**src/rtl/lfp_requant_e4m4_to_e3m4.sv**
```systemverilog
// ---------------------------------------------------------------------------
// lfp_requant_e4m4_to_e3m4
// Re-quantises an E4M4 word (4-bit exponent, 4-bit mantissa) to E3M4.
// Exponents above the output range clamp to 7'h7F and raise out_sat.
// Exponents below the output range flush to 7'h00 and raise out_flush.
// Two-stage valid/ready pipeline with one word per cycle throughput.
// Optional feature macro: LFP_REQUANT_SAT_COUNT_EN enables the saturating
// sat_cnt / flush_cnt event counters. Without it both read 0 and clr_cnt is
// ignored.
// ---------------------------------------------------------------------------
module lfp_requant_e4m4_to_e3m4 #(
   parameter int BIAS_IN  = 8,
   parameter int BIAS_OUT = 4
) (
   input  logic        clk,
   input  logic        rst_n,
   input  logic        in_valid,
   output logic        in_ready,
   input  logic [7:0]  in_data,
   output logic        out_valid,
   input  logic        out_ready,
   output logic [6:0]  out_data,
   output logic        out_sat,
   output logic        out_flush,
   input  logic        clr_cnt,
   output logic [15:0] sat_cnt,
   output logic [15:0] flush_cnt
);

   // Bias difference; the range -15..7 fits a 6-bit signed value.
   localparam logic signed [5:0] L_BIAS_DELTA = 6'(BIAS_OUT - BIAS_IN);

   // Packs {sat, flush, data} for a rebased exponent and a mantissa.
   function automatic logic [8:0] f_requant(input logic signed [5:0] exp_v,
                                             input logic [3:0]        man_v);
      logic [8:0] res;
      if (exp_v < 6'sd0) begin
         res = {1'b0, 1'b1, 7'h00};
      end else if (exp_v > 6'sd7) begin
         res = {1'b1, 1'b0, 7'h7F};
      end else begin
         res = {1'b0, 1'b0, exp_v[2:0], man_v};
      end
      return res;
   endfunction

   logic               r_s1_valid;
   logic signed [5:0]  r_s1_exp;
   logic [3:0]         r_s1_man;
   logic               r_s2_valid;
   logic [6:0]         r_s2_data;
   logic               r_s2_sat;
   logic               r_s2_flush;

   logic               w_s2_advance;
   logic               w_in_ready;
   logic signed [5:0]  w_exp;
   logic [8:0]         w_packed;

   // Stage 2 can take a new word when it is empty or being drained.
   // Ein (0..15) plus the bias delta spans -15..22, so 6 signed bits never truncate.
   assign w_s2_advance = !r_s2_valid || out_ready;
   assign w_in_ready   = !r_s1_valid || w_s2_advance;
   assign w_exp        = $signed({2'b00, in_data[7:4]}) + L_BIAS_DELTA;
   assign w_packed     = f_requant(r_s1_exp, r_s1_man);

   // Stage 1: capture the rebased exponent, mantissa and valid bit.
   always_ff @(posedge clk) begin
      if (!rst_n) begin
         r_s1_valid <= 1'b0;
         r_s1_exp   <= 6'sd0;
         r_s1_man   <= 4'h0;
      end else if (w_in_ready) begin
         r_s1_valid <= in_valid;
         if (in_valid) begin
            r_s1_exp <= w_exp;
            r_s1_man <= in_data[3:0];
         end
      end
   end

   // Stage 2: register the packed result; hold it while the sink stalls.
   always_ff @(posedge clk) begin
      if (!rst_n) begin
         r_s2_valid <= 1'b0;
         r_s2_data  <= 7'h00;
         r_s2_sat   <= 1'b0;
         r_s2_flush <= 1'b0;
      end else if (w_s2_advance) begin
         r_s2_valid <= r_s1_valid;
         if (r_s1_valid) begin
            r_s2_sat   <= w_packed[8];
            r_s2_flush <= w_packed[7];
            r_s2_data  <= w_packed[6:0];
         end
      end
   end

   assign in_ready  = w_in_ready;
   assign out_valid = r_s2_valid;
   assign out_data  = r_s2_data;
   assign out_sat   = r_s2_sat;
   assign out_flush = r_s2_flush;

`ifdef LFP_REQUANT_SAT_COUNT_EN
   logic [15:0] r_sat_cnt;
   logic [15:0] r_flush_cnt;
   logic        w_deliver;

   assign w_deliver = r_s2_valid && out_ready;

   // Saturating delivery counters; a clear wins over a same-cycle increment.
   always_ff @(posedge clk) begin
      if (!rst_n) begin
         r_sat_cnt   <= 16'h0000;
         r_flush_cnt <= 16'h0000;
      end else if (clr_cnt) begin
         r_sat_cnt   <= 16'h0000;
         r_flush_cnt <= 16'h0000;
      end else begin
         if (w_deliver && r_s2_sat && (r_sat_cnt != 16'hFFFF)) begin
            r_sat_cnt <= r_sat_cnt + 16'h0001;
         end
         if (w_deliver && r_s2_flush && (r_flush_cnt != 16'hFFFF)) begin
            r_flush_cnt <= r_flush_cnt + 16'h0001;
         end
      end
   end

   assign sat_cnt   = r_sat_cnt;
   assign flush_cnt = r_flush_cnt;
`else
   logic w_unused_clr_cnt;

   assign w_unused_clr_cnt = clr_cnt;
   assign sat_cnt          = 16'h0000;
   assign flush_cnt        = 16'h0000;
`endif

endmodule

```
**config.mk**
```make
export PLATFORM = ihp-sg13g2
export DESIGN_NAME = lfp_requant_e4m4_to_e3m4
export DESIGN_NICKNAME = d
export VERILOG_FILES = /design/src/rtl/lfp_requant_e4m4_to_e3m4.sv
export SDC_FILE = /design/constraint.sdc
export NUM_CORES = 1
export LEC_CHECK = 0
export ABC_CLOCK_PERIOD_IN_PS = 1000
export BUFFER_PORTS_ARGS = -buffer_cell sg13g2_buf_2
export CAP_MARGIN = 20
export CORE_UTILIZATION = 48
export CTS_CLUSTER_SIZE = 7
export DETAILED_ROUTE_END_ITERATION = 16
export PLACE_DENSITY = 0.81
export SETUP_SLACK_MARGIN = 0.5
export SKIP_LAST_GASP = 1
export SLEW_MARGIN = 20
export SYNTH_ARGS = -nofsm -noshare
export SYNTH_HDL_FRONTEND = slang
export SYNTH_SLANG_ARGS = --single-unit
```
**constraint.sdc**
```tcl
create_clock -name clk -period 1 [get_ports clk]
set_clock_uncertainty 0.15 [all_clocks]
set_input_delay 0 -clock clk [delete_from_list [all_inputs] [get_ports clk]]
set_output_delay 0 -clock clk [all_outputs]
set_load 0.02 [all_outputs]
```
==> metrics.txt, run 1 <==
chip height=100.2 microns; Routed Metal3 length=1449 microns; Core Region=roughly 3900 sq um; top cell type's share of synthesized area=0.4796; max_cap viols=0; period utilization=0.9383; FF/Latch Area=about 1000 sq um; RSZ-0062 raised after global routing=yes; Initial Utilization=0.5213; hold depth=3; Most used DFF post-synth=dfrbpq_1; CTS sink cnt=20; FP Rows=16; via count of the first global-routing pass=950; Power Total=1676 uW; WL per Instance=roughly 20 microns; CTS Buffer Depth=2; vias=882; antenna viol nets, final=0; Leakage=around 0.093 uW; worst reg2reg endpoint=r_s1_exp[1]; Max FO, Critical Path=8; TNS Setup=0 ns; grt total ovfl=0; Worst Setup End Kind=flip-flop; 1st-iter DRT viols=54; final net count=around 210; failing checks=hold timing; Tap Cells=0; sequential area share after synthesis=0.4796; critical path class=reg -> reg; H-tree depth=2; area of the multi-input gates=718.5 sq um; HP Class=in -> reg; Reg clk slew, reported paths=0.06 ns; drt pass-1 iters=4; largest area contributor in the netlist=dfrbpq_1; Routed WL=3930 microns; Worst Hold Slack=-0.1338 ns; number of diodes=0; minimum clock period=0.9383 ns; Die ar.=10050 sq um; CTS tree=done; Hold Crit Start=in_valid; Metal4 WL=81 microns; cts bufs inserted=5; Post-Synthesis Cells=approximately 140; Die Wd=about 100 microns; R2R Setup Slk=0.06 ns; R2R Path Start=out_valid; mapped cell area=2043 sq um; max-fanout violation count=0; Critical Path AT=0.86 ns; max-slew violations=0; Synth warnings=1; normalized max-slew margin=0.9485; placer congestion estimate=roughly 0.55; pin count of the biggest net entering global routing=9; status=finished, violations left; Register-to-Register Path Depth=3; # DRC=0; Clk Latency, worst-skew pair=0.19 ns; fill count=197; initial antenna violation count=0; peak supply drop=0.008682 V; overall routing resource usage=0.05845; I/O Pins=56; Netlist cell types=23; PwrDens=623.2 nW/um^2; Max Fclk=1066 MHz; final hold viol count=14; Detailed Place HPWL=3054 microns; final setup fails=0; routed length on Metal2=2400 microns; required time worst endpoint=0.92 ns; vias per cell=about 4.6; CP Launch Type=flip-flop; I/O Buffers=22; first-pass GRT wire length=6170 microns; worst slew pin tran=0.1292 ns; synth top area cells=dfrbpq_1, buf_1, and2_1; register bit total from synthesis=20; layout cell share with drive strength beyond 1=0.2435; Synth Area per Inst=between 15 and 20 sq um; root buf cell=buf_2; Hold Path Sink=r_s1_exp[3]; Syn-to-layout area delta=31.62%
[synthesized netlist by cell type (2+ instances only)]
master,number
a21oi_1,11
or2_1,7
mux2_1,6
and2_1,13
nand4_1,10
buf_1,37
o21ai_1,12
inv_1,5
dfrbpq_1,20
nand2_1,2
[cell usage in the layout (no fill, tap or decap), types with 7 or more instances in the layout]
master     n
o21ai_1   12
buf_8     11
tiehi     20
buf_2     22
or2_1      7
and2_1    12
nand4_1   10
dfrbpq_2  10
a21oi_1   11
dfrbpq_1  10
buf_1     13
tielo     32
[registers in the layout, summed over array words and instances, names as in the netlist]
| name | cells |
|---|---|
| out_data | 7 |
| out_flush | 1 |
| out_sat | 1 |
| out_valid | 1 |
| r_s1_exp | 5 |
| r_s1_man | 4 |
| r_s1_valid | 1 |
[metrics by stage]
stage                     cells  instance area (sq um)  utilization  setup slack (ns)  hold WS [ns]
after floorplan             186                   2411            -           0.03321      -0.04949
after CTS                   191                   2642       0.6741           0.07683       -0.1482
after global placement      180                   2384       0.6083           0.07142       0.04726
after detailed placement    180                   2384       0.6083           0.04892       0.05619
after global routing        193                   2689       0.6861          0.003736       -0.1411
final                       193                   2689       0.6861           0.06166       -0.1338
[cell families after synthesis]
| group | Yosys count | synth area share |
|---|---|---|
| AOI/OAI and AO/OA | 23 | 0.1021 |
| xor gates and xnor gates | 1 | 0.007105 |
| buffers and inverters | 45 | 0.1679 |
| DFF | 20 | 0.4796 |
| muxes | 6 | 0.05329 |
| other | 2 | 0.007105 |
| and+or+nand+nor | 39 | 0.1829 |
[layout make-up]
cell class              instances  share of cell area
flip-flops and latches         20              0.3711
multi-input cells              69              0.2672
repair buffers                 39              0.1862
tie cells                      52              0.1404
clock buffers                   8             0.02497
inverters                       5             0.01012
[layer usage]
metal	GRT usage	part of all wire	vias to the layer above
Metal5	0	0	-
Metal4	0	0.021	0
Metal3	0.08063	0.37	21
Metal2	0.1638	0.61	362
Metal1	-	-	499
[repair_timing]
action	in CTS	in global routing
setup buffers	3	2
hold endpoints to repair	14	14
resized for setup	25	4
endpoints found under the setup margin	31	31
pin swaps	14	8
[critical path, stage by stage (launching register included)]
cell	delay [ns]
dfrbpq_2	0.21
nand3b_1	0.12
and2_2	0.18
mux2_1	0.16
[worst max path at each step]
stage / startpoint / to / slack [ns] / cells after the start
final: out_valid / r_s1_exp[1] / 0.06 / 3
after global routing: out_valid / r_s1_exp[1] / 0.004 / 3
after floorplan: out_valid / r_s1_exp[0] / 0.03 / 5
after global placement: r_s1_valid / r_s1_man[3] / 0.07 / 3
after CTS: out_valid / r_s1_exp[1] / 0.08 / 3
after detailed placement: r_s1_valid / r_s1_exp[1] / 0.05 / 3
[power breakdown]
part	internal [uW]	switching, uW
sequential	1130	16.5
clock	133	167
combinational	97.6	134
(Power assumes the default switching activity.)
==> run 2, diff against run 1 <==
--- a/config.mk
+++ b/config.mk
@@ -8,10 +8,12 @@
 export ABC_CLOCK_PERIOD_IN_PS = 1000
 export BUFFER_PORTS_ARGS = -buffer_cell sg13g2_buf_2
 export CAP_MARGIN = 20
-export CORE_UTILIZATION = 48
+export CELL_PAD_IN_SITES_DETAIL_PLACEMENT = 1
+export CELL_PAD_IN_SITES_GLOBAL_PLACEMENT = 2
+export CORE_UTILIZATION = 29
 export CTS_CLUSTER_SIZE = 7
 export DETAILED_ROUTE_END_ITERATION = 16
-export PLACE_DENSITY = 0.81
+export PLACE_DENSITY_LB_ADDON = 0.1
 export SETUP_SLACK_MARGIN = 0.5
 export SKIP_LAST_GASP = 1
 export SLEW_MARGIN = 20
==> run 2 against run 1 <==
  * The run still ends with hold timing unresolved
  * Power rose by 6.2%
  * Clock power up 34%
  * Sequential cell count stayed put
  * Largest power group unchanged
  * Combinational power is essentially flat
  * Non-clock buffer count decreased by 2
  * Core utilization decreased by 28 points
  * Sequential share of layout area fell by 0.32 points
==> metrics.txt, run 2 (synthesis results as in run 1) <==
Die ar.=14150 sq um (+41%); Worst Setup End Kind=flip-flop; Leakage=0.2427 uW (+160%); pin count of the biggest net entering global routing=9 (unchanged); PwrDens=661.0 nW/um^2 (+6.1%); Initial Utilization=0.3082 (-0.2131); Core Region=6630 sq um (+69%); initial antenna violation count=0 (unchanged); first-pass GRT wire length=6314 microns (+2.3%); Slowest-stage cell, CP=dfrbpq_2; Critical Path End=r_s1_man[3]; final worst slack=0.07609 ns (+0.01442 ns); Detailed Place HPWL=3345 microns (+9.5%); Clk Latency, worst-skew pair=0.19 ns (about the same); CP Launch Point=out_valid; max_cap viols=0 (unchanged); Max Fclk=1082 MHz (+1.6%); R2R Setup Slk=0.08 ns (about the same); grt peak-use layer=Metal2; Die Wd=118.9 microns (+19%); WL per Instance=21.54 microns (+5.8%); overall routing resource usage=0.04127 (-0.01718); max-fanout violation count=0 (unchanged); TNS Setup=0 ns (unchanged); max reg flops=7 (unchanged); worst path cell trace=nand3b_1, and2_2, mux2_1; Syn-to-layout area delta=31.79%; Metal2 Usage GRT=0.1001 (-0.06370); vias per cell=4.597 (+0.59%); 1st-iter DRT viols=39 (-28%); most frequent cells in the layout=tielo, tiehi, buf_2, dfrbpq_1; CTS Buffer Depth=2 (unchanged); I/O Pins=56 (unchanged); drt pass-1 iters=5 (+1); chip height=118.9 microns (+19%); fill count=491 (+150%); minimum clock period=0.9239 ns (-0.01442 ns); CTS sink cnt=20 (unchanged); status=finished, violations left; final net count=203 (-0.98%); FP Rows=21 (+5); via count of the first global-routing pass=1004 (+5.7%); most common cell after layout, fill and taps aside=tielo; worst slew pin tran=0.1362 ns (+0.006997 ns); critical path class=reg -> reg; worst reg2reg endpoint=r_s1_man[3]; final setup fails=0 (unchanged); I/O Buffers=22 (unchanged); CP Launch Type=flip-flop; Top delay family on crit path=simple AND/OR/NAND/NOR gates; placer congestion estimate=0.5067 (-7.0%); grt total ovfl=0 (unchanged); R2R Path Start=out_valid; Max FO, Critical Path=8 (unchanged); final hold viol count=13 (-1); RSZ-0062 raised after global routing=yes; number of diodes=0 (unchanged); cts bufs inserted=5 (unchanged); Routed WL=4115 microns (+4.7%); antenna viol nets, final=0 (unchanged); peak supply drop=0.004292 V (-51%); max-slew violations=0 (unchanged); H-tree depth=2 (unchanged); Reg clk slew, reported paths=0.04 ns (-0.02 ns); Critical Path AT=0.85 ns (about the same); failing checks=hold timing; CTS tree=done; CP bufs+invs=0 (unchanged); # DRC=0 (unchanged); pre-CTS WS=0.02417 ns (-0.02475 ns); layout cell share with drive strength beyond 1=0.2356 (-0.007921); Worst path depth=3 (unchanged); root buf cell=buf_4; Worst Hold Slack=-0.1332 ns (+0.0005920 ns); HP Class=in -> reg; vias=878 (-0.45%); period utilization=0.9239 (-0.01442); required time worst endpoint=0.92 ns (about the same); normalized max-slew margin=0.9457 (-0.002791); Metal4 Use GR=0 (unchanged); Metal3 Resource Use GR=0.06862 (-0.01201); Tap Cells=0 (unchanged); Register-to-Register Path Depth=3 (unchanged); max incr delay on CP=0.20 ns (about the same)
==> run 2: how the worst min path moves through the flow <==
stage	depth (start not counted)	startpoint	slack, ns	end
finish	3	in_valid	-0.13	r_s1_valid
global route	3	in_valid	-0.14	r_s1_valid
CTS	3	in_valid	-0.15	r_s1_exp[4]
detailed placement	3	in_valid	0.06	r_s1_valid
global placement	3	in_valid	0.06	r_s1_valid
floorplan	2	in_valid	-0.05	r_s1_exp[4]
==> run 2: metal layers <==
layer   vias up  wire length (microns)
Metal1      491                      -
Metal2      385                   2193
Metal3        2                   1918
Metal4        0                      3
Metal5        -                      0
==> run 2: through the flow <==
stage	util	hold WS, ns	instances	cell area [sq um]	total power, uW
floorplan	-	-0.04949	186	2411	1324
global placement	0.3621	0.05536	179	2400	1349
detailed placement	0.3621	0.05576	179	2400	1352
CTS	0.4028	-0.1453	190	2671	1789
global route	0.4061	-0.1385	191	2693	1849
finish	0.4061	-0.1332	191	2693	1780
==> run 2: layout make-up <==
cell class	count	area, sq um	share of cell area
inverter	5	29.03	0.01078
multi-input combinational	69	718.5	0.2668
timing repair buffer	37	482.6	0.1792
tie	52	377.4	0.1402
sequential	20	990.7	0.3679
clock buffer	8	94.35	0.03504
==> run 2: worst register-to-register path, delay by kind of cell (launching register included) <==
family           cells  stage delay [ns]
DFF                  1             0.20
muxes                1             0.15
and+or+nand+nor      2             0.30
==> run 2: where the power goes <==
part | total, uW | switching (uW) | internal, uW
combinational | 233 | 135 | 98.0
clock | 401 | 184 | 217
sequential | 1150 | 14.6 | 1130
==> run 2: timing repair <==
action / CTS / global route
endpoints found under the setup margin: 31 / 31
pin swaps: 4 / 6
setup buffers: 3 / 1
endpoints found under the hold margin: 13 / 13
gates resized for setup: 22 / 1
==> run 3, diff against run 2 <==
--- a/config.mk
+++ b/config.mk
@@ -14,9 +14,9 @@
 export CTS_CLUSTER_SIZE = 7
 export DETAILED_ROUTE_END_ITERATION = 16
 export PLACE_DENSITY_LB_ADDON = 0.1
-export SETUP_SLACK_MARGIN = 0.5
+export REMOVE_ABC_BUFFERS = 1
+export SETUP_SLACK_MARGIN = 0.4
 export SKIP_LAST_GASP = 1
-export SLEW_MARGIN = 20
 export SYNTH_ARGS = -nofsm -noshare
 export SYNTH_HDL_FRONTEND = slang
 export SYNTH_SLANG_ARGS = --single-unit
==> run 3 against run 2 <==
  * The run still ends with hold timing unresolved
  * Clock power fell by 9.5%
  * Worst setup slack improved by 0.015 ns
  * Core utilization rose by 2.2 points
  * Register-to-register slack barely moved
  * First-iteration DRC count fell by 44%
  * Combinational power rose by 11%
  * Sequential share of layout area fell by 1.6 points
  * Final cell count rose by 1.0%
  * Critical path type unchanged
==> metrics.txt, run 3 (synthesis results as in run 1) <==
Hold Path Sink=r_s1_exp[4]; Worst Hold Slack=-0.1336 ns (-0.0003590 ns); cts bufs inserted=5 (unchanged); FP Rows=21 (unchanged); failing checks=hold timing; Reg power frac=0.649 (+0.005); placer congestion estimate=0.4873 (-3.8%); R2R Setup Slk=0.09 ns (about the same); max_cap viols=0 (unchanged); CP Launch Point=out_valid; Routed Metal3 length=1817 microns (-5.3%); PwrDens=624.5 nW/um^2 (-5.5%); WL per Instance=22.21 microns (+3.1%); most frequent cells in the layout=tielo, tiehi, buf_8, buf_2; I/O Pins=56 (unchanged); Max Fclk=1100 MHz (+1.6%); minimum clock period=0.9090 ns (-0.01495 ns); hold depth=3 (unchanged); TNS Setup=0 ns (unchanged); Hold Crit Start=in_valid; initial antenna violation count=0 (unchanged); CTS tree=done; HP Class=in -> reg; clock share of power=0.205 (-0.021); number of diodes=0 (unchanged); # DRC=0 (unchanged); max incr delay on CP=0.20 ns (about the same); most common cell after layout, fill and taps aside=tielo; period utilization=0.9090 (-0.01495); via count of the first global-routing pass=1017 (+1.3%); RSZ-0062 raised after global routing=yes; final std cells w/o fill=193 (+1.0%); required time worst endpoint=0.92 ns (about the same); Max FO, Critical Path=8 (unchanged); critical path class=reg -> reg; Core Region=6630 sq um (unchanged); max reg flops=7 (unchanged); 1st-iter DRT viols=22 (-44%); Comb pwr share=0.146 (+0.015); max-slew violations=0 (unchanged); Clk Latency, worst-skew pair=0.19 ns (about the same); worst slew pin tran=0.1530 ns (+0.01682 ns); chip height=118.9 microns (unchanged); max-fanout violation count=0 (unchanged); grt total ovfl=0 (unchanged); drt pass-1 iters=2 (-3); Register-to-Register Path Depth=3 (unchanged); Routed WL=4287 microns (+4.2%); vias per cell=4.528 (-1.5%); CTS Buffer Depth=2 (unchanged); Syn-to-layout area delta=38.90%; H-tree depth=2 (unchanged); placed cells=180 (+0.56%); Worst Setup End Kind=flip-flop; pin count of the biggest net entering global routing=9 (unchanged); Die ar.=14150 sq um (unchanged); routed length on Metal2=2454 microns (+12%); Final Core Density=0.4280 (+0.02189); Leakage=0.2393 uW (-1.4%); root buf cell=buf_4; final setup fails=0 (unchanged); final hold viol count=11 (-2); status=finished, violations left; CP bufs+invs=0 (unchanged); antenna viol nets, final=0 (unchanged); Top delay family on crit path=simple AND/OR/NAND/NOR gates; CP Launch Type=flip-flop; Switching Power=335.8 uW (+0.70%); layout cell share with drive strength beyond 1=0.2746 (+0.03901); Slowest-stage cell, CP=dfrbpq_2; worst reg2reg endpoint=r_s1_man[0]; worst path cell trace=nand3b_1, and2_2, mux2_1; final net count=208 (+2.5%); overall routing resource usage=0.04418 (+0.002912); Metal4 WL=15 microns (+400%); vias=874 (-0.46%); Int Power=1436 uW (-0.69%); Reg clk slew, reported paths=0.04 ns (about the same); Die Wd=118.9 microns (unchanged); Detailed Place HPWL=3370 microns (+0.74%); Tap Cells=0 (unchanged); R2R Path Start=out_valid; Initial Utilization=0.3082 (unchanged); first-pass GRT wire length=6717 microns (+6.4%); Critical Path AT=0.83 ns (-0.02 ns); peak supply drop=0.004045 V (-5.8%); Sw Ratio=0.1895 (+0.002130); normalized max-slew margin=0.9390 (-0.006707); I/O Buffers=22 (unchanged); CTS sink cnt=20 (unchanged)
[run 3: cell types whose count changed in the layout (fill, tap and decap cells not counted), moves of 2 or more]
| cell | delta |
|---|---|
| a21oi_2 | +2 |
| buf_8 | +5 |
| dfrbpq_2 | +5 |
| dfrbpq_1 | -5 |
| buf_2 | -6 |
| buf_1 | +2 |
| a21oi_1 | -2 |
[run 3: worst max-delay path by stage]
stage / end / depth (start not counted)
after floorplan: r_s1_exp[0] / 3
after global placement: r_s1_man[0] / 3
after detailed placement: r_s1_man[0] / 3
after CTS: r_s1_man[0] / 3
after global routing: r_s1_man[0] / 3
final: r_s1_man[0] / 3
[run 3: power groups by stage]
stage / clock, uW / combinational [uW] / sequential, uW
detailed placement: 0 / 201 / 1150
floorplan: 0 / 122 / 1160
CTS: 380 / 228 / 1150
global route: 417 / 284 / 1150
global placement: 0 / 197 / 1150
finish: 363 / 258 / 1150
[run 3: per-stage QoR]
stage               cell area, sq um  total power [uW]  setup slack (ns)  hold slack, ns
global placement                2413              1350           0.02891         0.05317
detailed placement              2413              1353          0.008698         0.05514
CTS                             2680              1755           0.07995         -0.1512
global route                    2838              1853           0.03336         -0.1344
finish                          2838              1772           0.09103         -0.1336
floorplan                       2090              1284           -0.2546        -0.06539
[run 3: what timing repair did]
item	CTS	global route
endpoints found under the setup margin	31	31
endpoints found under the hold margin	13	11
setup buffers	2	6
pin swaps	7	7
gates resized for setup	25	13
cloned	0	0
[run 3: final cells by class]
class	instances	area (sq um)
sequential	20	999.7
fill	473	3792
timing repair buffer	42	627.8
tie	52	377.4
inverter	5	30.84
clock buffer	5	72.58
multi-input combinational	69	729.4
[run 3: metal layers]
metal,GRT usage,part of all wire,vias to the layer above
Metal5,0,0,-
Metal4,0,0.0035,0
Metal3,0.06964,0.42,3
Metal2,0.1122,0.57,369
Metal1,-,-,502
[run 3: tightest hold or removal path: cells and delay by family]
| kind | cells | cell delay, ns |
|---|---|---|
| AOI/OAI and AO/OA | 1 | 0.04 |
| buffers and inverters | 1 | 0.09 |
| and+or+nand+nor | 1 | 0.05 |
